===== config.mk =====
export PLATFORM = ihp-sg13g2
export DESIGN_NAME = seg_count_monitor
export DESIGN_NICKNAME = d
export VERILOG_FILES = /design/src/rtl/seg_count_monitor.sv
export SDC_FILE = /design/constraint.sdc
export NUM_CORES = 1
export LEC_CHECK = 0
export ABC_AREA = 1
export BUFFER_PORTS_ARGS = -buffer_cell sg13g2_buf_2
export CORE_MARGIN = 20
export CORE_UTILIZATION = 63
export DETAILED_ROUTE_END_ITERATION = 12
export GPL_ROUTABILITY_DRIVEN = 0
export PLACE_DENSITY = 0.88
export SKIP_LAST_GASP = 1
export SYNTH_ARGS = -nofsm -noshare
export SYNTH_HDL_FRONTEND = slang
export SYNTH_SLANG_ARGS = --single-unit

===== constraint.sdc =====
create_clock -name clkin -period 3.5 [get_ports clkin]
set_input_delay 0.175 -clock clkin [delete_from_list [all_inputs] [get_ports clkin]]
set_output_delay 0.175 -clock clkin [all_outputs]
set_load 0.03 [all_outputs]

===== src/rtl/seg_count_monitor.sv =====
// seg_count_monitor: decodes and glitch-filters a two-digit seven-segment link and checks its 00..99 count.
// Define SEG_ACTIVE_LOW_EN to invert both segment inputs for common-anode displays.
module seg_count_monitor #(
   parameter int STABLE_CYC = 2,
   parameter int ERR_W      = 8
) (
   input  logic             clkin,
   input  logic             rst,
   input  logic [6:0]       seg_one,
   input  logic [6:0]       seg_ten,
   input  logic             clr_err,
   output logic [3:0]       digit_one,
   output logic [3:0]       digit_ten,
   output logic             value_valid,
   output logic             locked,
   output logic             step_pulse,
   output logic             seq_err,
   output logic [ERR_W-1:0] err_cnt
);
   typedef enum logic {S_UNLOCKED, S_LOCKED} state_t;
   state_t           r_state, w_state_nx;
   logic [13:0]      w_raw, r_sample, r_acc;
   logic [3:0]       r_stab;
   logic             r_have;
   logic [4:0]       w_dec_one, w_dec_ten;
   logic             w_valid_pair, w_accept;
   logic [6:0]       w_cur, w_new, w_exp;
   logic [3:0]       r_one, r_ten, w_one_nx, w_ten_nx;
   logic             r_valid, w_valid_nx, r_step, w_step_nx, r_err, w_err_nx;
   logic [ERR_W-1:0] r_cnt;

   // returns {legal, digit}
   function automatic logic [4:0] seg_dec(input logic [6:0] s);
      case (s)
         7'h3F:   seg_dec = 5'h10;
         7'h06:   seg_dec = 5'h11;
         7'h5B:   seg_dec = 5'h12;
         7'h4F:   seg_dec = 5'h13;
         7'h66:   seg_dec = 5'h14;
         7'h6D:   seg_dec = 5'h15;
         7'h7D:   seg_dec = 5'h16;
         7'h07:   seg_dec = 5'h17;
         7'h7F:   seg_dec = 5'h18;
         7'h6F:   seg_dec = 5'h19;
         default: seg_dec = 5'h00;
      endcase
   endfunction

`ifdef SEG_ACTIVE_LOW_EN
   assign w_raw = ~{seg_ten, seg_one};
`else
   assign w_raw = {seg_ten, seg_one};
`endif

   assign w_dec_one    = seg_dec(r_sample[6:0]);
   assign w_dec_ten    = seg_dec(r_sample[13:7]);
   assign w_valid_pair = w_dec_one[4] & w_dec_ten[4];
   assign w_accept     = (r_stab >= 4'(STABLE_CYC)) && (!r_have || r_sample != r_acc);
   assign w_cur        = {3'd0, r_ten} * 7'd10 + {3'd0, r_one};
   assign w_new        = {3'd0, w_dec_ten[3:0]} * 7'd10 + {3'd0, w_dec_one[3:0]};
   assign w_exp        = (w_cur == 7'd99) ? 7'd0 : w_cur + 7'd1;

   always_comb begin
      w_state_nx = r_state;
      w_one_nx   = r_one;
      w_ten_nx   = r_ten;
      w_valid_nx = r_valid;
      w_step_nx  = 1'b0;
      w_err_nx   = 1'b0;
      if (w_accept && w_valid_pair) begin
         w_one_nx   = w_dec_one[3:0];
         w_ten_nx   = w_dec_ten[3:0];
         w_valid_nx = 1'b1;
         w_state_nx = S_LOCKED;
         w_step_nx  = (r_state == S_LOCKED) && (w_new == w_exp);
         w_err_nx   = (r_state == S_LOCKED) && (w_new != w_exp);
      end else if (w_accept) begin
         w_valid_nx = 1'b0;
         w_state_nx = S_UNLOCKED;
         w_err_nx   = (r_state == S_LOCKED);
      end
   end

   always_ff @(posedge clkin or negedge rst) begin
      if (!rst) begin
         r_state  <= S_UNLOCKED;
         r_sample <= '0;
         r_stab   <= '0;
         r_acc    <= '0;
         r_have   <= 1'b0;
         r_one    <= '0;
         r_ten    <= '0;
         r_valid  <= 1'b0;
         r_step   <= 1'b0;
         r_err    <= 1'b0;
         r_cnt    <= '0;
      end else begin
         r_state  <= w_state_nx;
         r_sample <= w_raw;
         r_stab   <= (w_raw != r_sample) ? 4'd1 : (r_stab == 4'hF) ? r_stab : r_stab + 4'd1;
         r_one    <= w_one_nx;
         r_ten    <= w_ten_nx;
         r_valid  <= w_valid_nx;
         r_step   <= w_step_nx;
         r_err    <= w_err_nx;
         // an unlock forgets the accepted pair so the next stable pair is taken fresh
         if (w_accept) begin
            r_acc  <= r_sample;
            r_have <= !(r_state == S_LOCKED && !w_valid_pair);
         end
         if (clr_err)
            r_cnt <= '0;
         else if (w_err_nx && r_cnt != '1)
            r_cnt <= r_cnt + ERR_W'(1);
      end
   end

   assign digit_one   = r_one;
   assign digit_ten   = r_ten;
   assign value_valid = r_valid;
   assign locked      = (r_state == S_LOCKED);
   assign step_pulse  = r_step;
   assign seq_err     = r_err;
   assign err_cnt     = r_cnt;
endmodule


==> After elaboration in Yosys (flattened, before gate mapping) <==
Index checks and enable logic that the tools add are counted.
{ "word_totals": {"ff_bits": 52, "latch_bits": 0, "ramBits": 0, "romBits": 0, "inputBits": 17, "memories": 0} }
{ "op_classes": {"add_sub_neg": 5, "mul": 2, "div": 0, "n_lt_le_gt_ge": 1, "eq_ne": 28, "n_shift": 0, "mux": 12, "bitwise_logic": 1, "reduce_logical": 12} }
{ "ops": {"columns": ["cell", "n"], "rows": [
  ["7-bit equality test (second input constant)", 15],
  ["5-bit case mux with 10 select lines", 2],
  ["7-bit by 3-bit equality test with 1-bit output (second input constant)", 4],
  ["14-bit inequality test", 2],
  ["8-bit 2-to-1 mux", 2],
  ["7-bit by 4-bit adder with 7-bit output", 2],
  ["7-bit by 6-bit equality test with 1-bit output (second input constant)", 2],
  ["4-bit by 3-bit multiplier with 6-bit output (second input constant)", 2],
  ["8-bit by 1-bit adder with 8-bit output (second input constant)", 1],
  ["4-bit 2-to-1 mux", 2],
  ["8-bit inequality test (second input constant)", 1],
  ["7-bit by 1-bit adder with 7-bit output (second input constant)", 1],
  ["7-bit equality test", 1],
  ["7-bit 2-to-1 mux", 1],
  ["7-bit inequality test", 1],
  ["1-bit logical AND", 6],
  ["1-bit 2-to-1 mux", 5],
  ["4-bit by 1-bit adder with 4-bit output (second input constant)", 1],
  ["4-bit equality test (second input constant)", 1],
  ["4-bit by 2-bit greater-or-equal comparator with 1-bit output (second input constant)", 1],
  ["2-bit nonzero test", 2],
  ["1-bit logical NOT", 3],
  ["2-bit inequality test (second input constant)", 1],
  ["1-bit AND", 1],
  ["1-bit logical OR", 1]
]} }

==> Longest topological paths before layout <==
Gate-level depths: netlist of the first run.
{ "logic_depth": {"depth_word": 10, "ltp_mapped": 24, "mapped_depth_nobuf": 22} }

==> Worst setup path before layout of the first run <==
Ideal clock, no wire load.
{ "synth_timing": {"path_type": "reg2reg", "startpoint": "register r_ten[1], in the netlist digit_ten[1]", "endpoint": "register r_cnt[0], in the netlist err_cnt[0]", "setup_ns": 0.119, "arrival_time_ns": 1.640, "path_slack_ns": 1.741, "path_stages_with_launch": 17, "n_path_buf": 1, "period_less_slack_ns": 1.759, "path_cell_list": "dfrbpq_1 > xnor2_1 > xor2_1 > nor2b_2 > xnor2_1 > nand2_1 > inv_2 > nand2_2 > nand2_1 > xnor2_1 > nor2_2 > nand2_2 > nand3_1 > buf_8 > nand2_2 > nand2_1 > nand2_1"} }
{ "synth_via": {"elab_chain_cells": 9, "word_cells_on_any_way": 10, "cone_classes": "add/sub: 2; mul: 1; eq/ne: 2; mux: 2; reduce/logical: 3"} }
{ "synth_rtl": {"columns": ["element", "line_no", "source"], "rows": [
  ["start: declaration", "28", "logic [3:0] r_one, r_ten, w_one_nx, w_ten_nx;"],
  ["start signal: assignment", "102", "r_ten <= w_ten_nx;"],
  ["4-bit by 3-bit multiplier with 6-bit output *", "59", "assign w_cur = {3'd0, r_ten} * 7'd10 + {3'd0, r_one};"],
  ["7-bit by 4-bit adder with 7-bit output *", "59", null],
  ["7-bit by 1-bit adder with 7-bit output / 7-bit equality test (equally long branches)", "61", "assign w_exp = (w_cur == 7'd99) ? 7'd0 : w_cur + 7'd1;"],
  ["7-bit 2-to-1 mux *", "61", null],
  ["7-bit inequality test *", "76", "w_err_nx = (r_state == S_LOCKED) && (w_new != w_exp);"],
  ["1-bit logical AND *", "76", null],
  ["1-bit 2-to-1 mux *", "70", "if (w_accept && w_valid_pair) begin"],
  ["1-bit logical AND *", "113", "else if (w_err_nx && r_cnt != '1)"],
  ["2-bit nonzero test (no source line) *", null, null],
  ["end signal: assignment", "114", "r_cnt <= r_cnt + ERR_W'(1);"],
  ["end: declaration", "30", "logic [ERR_W-1:0] r_cnt;"]
]} }
Mark *: on every way between the ends. The rest lies on a longest branch, timed or not.
A chain may end at the register's enable or synchronous reset.

==> Worst setup path after layout of the first run <==
{ "layout_timing": {"startpoint": "register r_ten[0], in the netlist digit_ten[0]", "endpoint": "register r_cnt[0], in the netlist err_cnt[0]"} }
Same word-level chain as after synthesis.

==> impl_metrics.yaml, run 1 <==
yosys:
  synth.distinct_cells: 28
  synthCells: 486
  yosys-top-cells-area: "dfrbpq_1 (40%), nand2_1 (13%), nor2_1 (5.5%)"
  ys_ff_latch: 52
  syn_area_mm2: 0.00643
  synthFlopType: "dfrbpq_1"
  syn_area_per_cell_um2: 13.2
  synth_top_area_share_pct: 39.6
  ys_seq_area_share_pct: 39.6
  synth_top_area_cell: "dfrbpq_1"
  synth_nets: 503
  post-synth-top-count-cell: "nand2_1"
  ys.warnings.count: 1
  ys_top_cells_by_count: "nand2_1 (111), dfrbpq_1 (52), inv_1 (49), nor2_1 (49), nand3_1 (29)"
clock_network:
  hold_buffers: 0
  cts_resized: 0
  h-tree-depth: 3
  cts_setup_buffers: 0
  clkLatencyLatePin_ps: 230
  path_clk_slew_ps: 50
  cts_tree: "done"
  cts_sinks: 52
  cts_root_buf: "buf_4"
  cts_buffer_depth: 2
  numCtsBuffers: 9
die:
  rows: 26
  core-area_mm2: 0.00991
  die_h_um: 141
  ioPinCount: 37
  n_tap_cell: 0
  dieArea_mm2: 0.0199
  fp.dieW_um: 141
  start_util_pct: 64.9
status:
  status: "complete, no violations"
sta:
  period_share_pct: 58.0
  finalMaxSlewViolations: 0
  min_period_ps: 2030
  hold_ws_ps: 36.0
  finalHoldViolCount: 0
  relSlewSlack_pct: 88.6
  rsz0062_at_grt: "no"
  setup_viol_count_final: 0
  fmax_mhz: 492
  worst_slew_pin_slew_ps: 285
  drv_fanout: 0
  clock_skew_ps: 7.53
  fin_tns_setup_ps: 0
worst_setup_path:
  crit_arrival_ps: 2150
  crit_end: "err_cnt[0]"
  critical_path.reg2reg.startpoint: "digit_ten[0]"
  regToRegEndpoint: "err_cnt[0]"
  cp_max_fo: 8
  r2r_slack_ps: 1470
  crit_required_ps: 3620
  start_kind: "flip-flop"
  crit_start: "digit_ten[0]"
  worstSetupEndpointType: "flip-flop"
  path_class: "flip-flop to flip-flop"
  reg2reg_depth: 15
layout:
  nets: 552
  nFillCells: 516
  drive_above_1_share_pct: 18.6
  area_delta_synth_final_pct: 5.79
  antenna_cells: 0
power:
  ir_drop_mv: 2.36
  p_leak_nw: 224
  cellPowerDensity_mw_per_mm2: 165
flow_run:
  timing.max_cap.violations: 0
global_route:
  grt_overflow: 0
  grt_pass1_vias: 3117
  grt_max_degree: 9
  antenna_found_initial: 0
  grt_pass1_wl_mm: 18.6
  track_usage_pct: 8.09
placement:
  io_buffers: 36
  hpwlAfterDp_mm: 8.91
drt:
  via_per_inst: 5.97
  wl_metal2_mm: 6.18
  wl_mm: 11.1
  wl_metal3_mm: 4.51
  routedWlPerCell_um: 20.7
  drt_first_pass_iters: 4
  metal4RoutedLength_um: 430
  ant_nets: 0
  num_vias: 3205
  drt_iter0_markers: 157
  post-route-drc-count: 0
min_path:
  worst_hold_path_type: "input port to flip-flop"
registers in the layout, summed over array words and instances, names as in the netlist:
| name | cells |
|---|---|
| value_valid | 1 |
| digit_ten | 4 |
| r_sample | 14 |
| r_have | 1 |
| seq_err | 1 |
| r_acc | 14 |
| r_stab | 4 |
| step_pulse | 1 |
| err_cnt | 8 |
| digit_one | 4 |
metrics by stage:
step	power, mW	util, %	worst slack [ps]	instance area, um^2	instances
final	1.12	68.6	1470	6800	537
after global routing	1.16	68.6	1230	6800	537
after CTS	1.13	68.6	1470	6800	537
after detailed placement	0.903	67.1	1500	6650	524
after global placement	0.899	67.1	1580	6650	524
after floorplan	0.877	-	1740	6430	486
cell families after synthesis:
family          after synthesis  share of synthesized area, %
flops                        52                          39.6
compound gates               54                          8.27
xor+xnor                     31                          7.00
buf+inv                      71                          8.58
simple gates                278                          36.5
cell type report:
| cell class | instances | area, um^2 | area share (%) |
|---|---|---|---|
| repair buffers | 51 | 435 | 6.41 |
| clock buffers | 9 | 131 | 1.92 |
| flip-flops and latches | 52 | 2550 | 37.5 |
| multi-input cells | 363 | 3330 | 48.9 |
| clock inverters | 4 | 21.8 | 0.320 |
| inverters | 58 | 336 | 4.94 |
critical path, stage by stage (launching register included):
cell,delay (ps)
dfrbpq_1,290
nand2_2,90
o21ai_1,160
a21oi_2,120
xnor2_1,140
nand3_1,240
nor2_2,120
nand2b_1,90
nand2_1,60
nand2_2,40
nor2_2,40
nand2_2,40
nand3_1,240
nand2_2,130
nand2_1,70
nand2_1,40
how the worst min path moves through the flow:
stage | from | endpoint | slack [ps] | cells past startpoint
floorplan | seg_one[0] | r_sample[0] | 210 | 0
global placement | seg_ten[1] | r_sample[8] | 280 | 1
detailed placement | seg_ten[1] | r_sample[8] | 280 | 1
CTS | seg_ten[1] | r_sample[8] | 20 | 1
global route | seg_ten[1] | r_sample[8] | 4 | 1
finish | seg_ten[1] | r_sample[8] | 40 | 1
power by group:
group          switching (mW)  total, mW  internal [mW]
clock network           0.129      0.228         0.0983
registers              0.0131      0.820          0.807
logic                  0.0448     0.0717         0.0268
layer usage:
metal   up-vias  global-route usage, %  part of all wire (%)
Metal3       75                   11.4                    41
Metal5        -                      0                     0
Metal1     1672                      -                     -
Metal2     1458                   22.4                    56
Metal4        0                      0                   3.9
cell usage in the layout (no fill, tap or decap), types with 10 or more instances in the layout:
cell type	instances
a21oi_1	16
buf_1	15
buf_2	36
dfrbpq_1	52
inv_1	53
nand2_1	111
nand2_2	26
nand2b_1	15
nand3_1	29
nor2_1	49
nor2_2	12
nor2b_1	10
nor3_1	13
o21ai_1	28
xnor2_1	21
xor2_1	10
Power figures use the tool's default switching activity.
==> run 2, diff against run 1 <==
ABC_AREA = 0   (was 1)
CORE_UTILIZATION = 60   (was 63)
PLACE_DENSITY = 0.84   (was 0.88)
clock period = 2.1 ns   (was 3.5 ns; I/O delays follow)
==> run 2 against run 1 <==
Combinational power up 100%. First-iteration DRC count up 43%. Die area up 3.1%. Sequential share of layout area down 2.5 points. Final cell count down 6.5%. Critical path type unchanged. Largest power group unchanged.
==> impl_metrics.yaml, run 2 <==
layout:
  final_common_cell: "buf_2"
  nFillCells: 459
  area_delta_synth_final_pct: 15.0
  finalInstanceArea_mm2: 0.00735
  nets: 517
  drive_above_1_share_pct: 17.5
  utilization_pct: 72.8
  final_cell_mix: "buf_2 (51), buf_1 (47), dfrbpq_1 (42)"
  antenna_cells: 0
sta:
  worst_slew_pin_slew_ps: 247
  finalMaxSlewViolations: 0
  setup_viol_count_final: 0
  finalHoldViolCount: 0
  finalWorstSetupSlack_ps: 53.4
  clock_skew_ps: 5.74
  period_share_pct: 97.5
  relSlewSlack_pct: 90.1
  drv_fanout: 0
  fmax_mhz: 489
  min_period_ps: 2050
  fin_tns_setup_ps: 0
flow_run:
  timing.max_cap.violations: 0
yosys:
  ys.warnings.count: 1
  synth_nets: 420
  synthFlopType: "dfrbpq_1"
  post-synth-top-count-cell: "dfrbpq_1"
  synth_top_area_cell: "dfrbpq_1"
  synth_top_area_share_pct: 39.9
  ys_ff_latch: 52
  syn_area_mm2: 0.00639
  yosys-top-cells-area: "dfrbpq_1 (40%), xnor2_1 (6.8%), mux2_1 (6.5%)"
  ys_seq_area_share_pct: 39.9
  syn_area_per_cell_um2: 15.8
  synth.distinct_cells: 37
  ys_top_cells_by_count: "dfrbpq_1 (52), nor2_1 (31), xnor2_1 (30)"
  synthCells: 403
power:
  cellPowerDensity_mw_per_mm2: 255
  p_leak_nw: 214
  ir_drop_mv: 3.38
  finalPower_mw: 1.87
placement:
  dp_slack_ps: -25.6
  io_buffers: 36
  dpl-instance-area_mm2: 0.00672
  hpwlAfterDp_mm: 8.92
drt:
  drt_first_pass_iters: 4
  drt_iter0_markers: 224
  num_vias: 3198
  post-route-drc-count: 0
  wl_mm: 12.1
  routedWlPerCell_um: 24.2
  metal4RoutedLength_um: 547
  via_per_inst: 6.37
  wl_metal2_mm: 6.53
  ant_nets: 0
  wl_metal3_mm: 5.04
worst_setup_path:
  cp_max_fo: 7
  worstSetupEndpointType: "flip-flop"
  critical_path.reg2reg.startpoint: "r_sample[1]"
  crit_arrival_ps: 2160
  crit_required_ps: 2210
  reg2reg_depth: 14
  regToRegEndpoint: "err_cnt[3]"
  path_class: "flip-flop to flip-flop"
  r2r_slack_ps: 50
  start_kind: "flip-flop"
clock_network:
  cts_tree: "done"
  h-tree-depth: 3
  clkLatencyLatePin_ps: 230
  cts_sinks: 52
  cts_root_buf: "buf_4"
  path_clk_slew_ps: 50
  numCtsBuffers: 9
  cts_buffer_depth: 2
status:
  status: "complete, no violations"
global_route:
  use_metal4_pct: 0
  track_usage_pct: 7.97
  top_usage_layer: "Metal2"
  grt_overflow: 0
  antenna_found_initial: 0
  grtUsagemetal2_pct: 21.1
  metal3_usage_pct: 11.9
  grt_pass1_wl_mm: 18.6
  grt_max_degree: 9
  grt_pass1_vias: 3085
die:
  ioPinCount: 37
  n_tap_cell: 0
  rows: 26
  fp.dieW_um: 143
  dieArea_mm2: 0.0205
  start_util_pct: 63.3
  die_h_um: 143
  core-area_mm2: 0.0101
min_path:
  worst_hold_path_type: "input port to asynchronous set/reset pin"
[run 2: cell types whose count changed in the layout (fill, tap and decap cells not counted), sizes merged, moves of 10 or more]
cell and change:
buf +48, dlygate4sd3 +15, nor2 -28, inv -41
mux2 +23, a21o +10, xor2 +12, nand3 -14
nand2 -117
[run 2: per-stage QoR]
| step | hold WS [ps] | instances |
|---|---|---|
| global route | 112 | 502 |
| global placement | 206 | 455 |
| CTS | 107 | 486 |
| finish | 119 | 502 |
| detailed placement | 207 | 455 |
| floorplan | 137 | 403 |
[run 2: repair_timing]
| item | 4_1_cts | 5_1_grt |
|---|---|---|
| gates resized for setup | 1 | 23 |
| pin swaps | 2 | 16 |
| endpoints found under the hold margin | 15 | 0 |
| setup endpoints to repair | 4 | 10 |
| hold buffers | 15 | 0 |
| setup buffers | 3 | 16 |
[run 2: final cells by class]
cell class	instances	area [um^2]	share of cell area, %
repair buffers	114	1060	14.5
flip-flops and latches	52	2570	34.9
clock buffers	9	131	1.78
clock inverters	4	21.8	0.296
inverters	17	92.5	1.26
multi-input cells	306	3470	47.3
[run 2: where the power goes]
part | switching (mW) | total [mW] | internal, mW
combinational | 0.0741 | 0.145 | 0.0707
clock | 0.210 | 0.374 | 0.164
sequential | 0.0133 | 1.35 | 1.34
total | 0.297 | 1.87 | 1.57
[run 2: critical path: stages (launching register included)]
cell and delay, ps:
dfrbpq_1 250, buf_2 150, nand3b_1 100, nor2_1 60, a221oi_1 150, buf_2 150
o21ai_1 70, nor2b_1 90, xnor2_1 100, xnor2_1 120, nor4_2 170, and4_2 220
buf_1 110, nor3_1 60, mux2_1 130
[run 2: worst max-delay path by stage]
stage / from / endpoint / slack (ps) / depth (start not counted)
2_1_floorplan: digit_ten[2] / err_cnt[6] / 70 / 13
3_3_place_gp: r_sample[4] / err_cnt[5] / 10 / 12
3_5_place_dp: r_sample[9] / err_cnt[5] / -30 / 11
4_1_cts: r_sample[4] / err_cnt[4] / 30 / 12
5_1_grt: r_sample[11] / err_cnt[4] / -70 / 13
6_report: r_sample[1] / err_cnt[3] / 50 / 14
[run 2: logic make-up (layout without fill, tap and decap cells)]
family                 Yosys count  count (layout)  share of synthesized area, %
AND/OR/NAND/NOR                162             162                          24.0
AO/OA/AOI/OAI                   69              69                          11.3
XOR/XNOR                        52              52                          11.8
flip-flops                      52              52                          39.9
buffers and inverters           45             144                          6.45
multiplexers                    23              23                          6.53
[run 2: layer usage]
| layer | vias up | part of all wire [%] |
|---|---|---|
| Metal5 | - | 0.25 |
| Metal4 | 2 | 4.5 |
| Metal3 | 102 | 41 |
| Metal2 | 1478 | 54 |
| Metal1 | 1616 | - |
==> run 3, diff against run 2 <==
CORE_UTILIZATION = 35   (was 60)
PLACE_DENSITY = 0.54   (was 0.84)
REMOVE_ABC_BUFFERS = 1   (was not set)
==> run 3 against run 2 <==
Combinational power barely moved. Fmax increased by 2.3%. Final cell count down 0.40%. Sequential share of layout area is 0.16 points higher. Largest cell class unchanged.
==> impl_metrics.yaml, run 3 (synthesis gave the netlist of run 2 again) <==
status:
  status: "complete, no violations"
sta:
  fmax_mhz: 500
  rsz0062_at_grt: "yes"
  finalWorstSetupSlack_ps: 99.7
  relSlewSlack_pct: 87.7
  period_share_pct: 95.3
  hold_ws_ps: 27.3
  min_period_ps: 2000
  finalMaxSlewViolations: 0
  drv_fanout: 0
  setup_viol_count_final: 0
  worst_slew_pin_slew_ps: 308
  fin_tns_setup_ps: 0
  finalHoldViolCount: 0
  clock_skew_ps: 10.8
power:
  pwr-share-seq_pct: 71.4
  cellPowerDensity_mw_per_mm2: 259
  p_sw_share_pct: 16.9
  pwr-share-comb_pct: 7.5
  finalPower_mw: 1.89
  power.internal_mw: 1.57
  p_leak_nw: 684
  ir_drop_mv: 2.34
  p_switching_uw: 319
  p_clk_share_pct: 21.0
worst_setup_path:
  path_class: "flip-flop to flip-flop"
  crit_required_ps: 2230
  start_kind: "flip-flop"
  crit_arrival_ps: 2130
  worstSetupEndpointType: "flip-flop"
  cp_max_fo: 8
drt:
  ant_nets: 0
  drt_iter0_markers: 125
  drt_first_pass_iters: 4
  routedWlPerCell_um: 24.9
  via_per_inst: 6.10
  wl_mm: 12.5
  post-route-drc-count: 0
  num_vias: 3051
die:
  n_tap_cell: 0
  die_h_um: 175
  fp.dieW_um: 175
  core-area_mm2: 0.0178
  dieArea_mm2: 0.0307
  start_util_pct: 35.8
  rows: 35
  ioPinCount: 37
flow_run:
  timing.max_cap.violations: 0
clock_network:
  path_clk_slew_ps: 60
  cts_tree: "done"
  cts_root_buf: "buf_4"
  clkLatencyLatePin_ps: 240
  cts_buffer_depth: 2
  numCtsBuffers: 9
  h-tree-depth: 3
  cts_sinks: 52
layout:
  regArea_mm2: 0.00256
  antenna_cells: 0
  utilization_pct: 41.0
  final_cell_mix: "buf_1 (54), dfrbpq_1 (43), buf_2 (42)"
  nFillCells: 1159
  drive_above_1_share_pct: 15.4
  finalInstanceArea_mm2: 0.00731
  nets: 515
  multi_input_area_mm2: 0.00346
  fin_cells: 500
  final_common_cell: "buf_1"
  area_delta_synth_final_pct: 14.4
global_route:
  track_usage_pct: 5.41
  antenna_found_initial: 0
  grt_pass1_wl_mm: 19.5
  grt_pass1_vias: 3231
  grt_overflow: 0
  grt_max_degree: 9
placement:
  dpl-instance-area_mm2: 0.00681
  dp_slack_ps: 41.8
  hpwlAfterDp_mm: 9.76
  io_buffers: 36
  dpl.cell_count: 464
min_path:
  worst_hold_path_type: "input port to flip-flop"
[run 3: layer usage]
metal / routed length (um) / global-route usage, % / up-vias
Metal1: - / - / 1620
Metal2: 6430 / 13.1 / 1374
Metal3: 5750 / 8.97 / 57
Metal4: 287 / 0 / 0
Metal5: 0 / 0 / -
[run 3: layout make-up]
cell class                 instances  area share [%]
multi-input combinational        306            47.3
sequential                        52            35.1
timing repair buffer             112            14.2
clock buffer                       9            1.79
inverter                          17            1.27
clock inverter                     4           0.298
[run 3: worst paths after layout]
check	from	end	slack [ps]	cells after the start
worst max-delay path	r_sample[5]	err_cnt[1]	100	13
worst min-delay path	clr_err	err_cnt[5]	30	2
worst max register to register	r_sample[5]	err_cnt[1]	100	13
worst min register to register	r_have	r_have	310	2
max in group asynchronous	rst	r_acc[3]	1430	3
min in group asynchronous	rst	r_acc[13]	110	1
[run 3: worst max-delay path: stages (launching register included)]
cell and delay [ps]:
dfrbpq_1 240, buf_1 140, nand3b_1 150, o21ai_1 80, a22oi_1 180, xor2_1 150
xnor2_1 130, nor3_1 110, a21oi_1 80, nor4_2 110, and4_2 250, buf_2 120
nor3_2 40, mux2_1 130
[run 3: power by group through the flow]
stage          combinational, mW  sequential (mW)  clock, mW
2_1_floorplan             0.0559             1.37          0
3_3_place_gp               0.125             1.37          0
3_5_place_dp               0.125             1.37          0
4_1_cts                    0.141             1.35      0.414
5_1_grt                    0.155             1.35      0.448
6_report                   0.142             1.35      0.397
[run 3: timing repair]
| item | 4_1_cts | 5_1_grt |
|---|---|---|
| resized for setup | 0 | 15 |
| setup endpoints to repair | 0 | 9 |
| hold buffers | 14 | 0 |
| setup buffers | 0 | 9 |
| endpoints found under the hold margin | 14 | 0 |
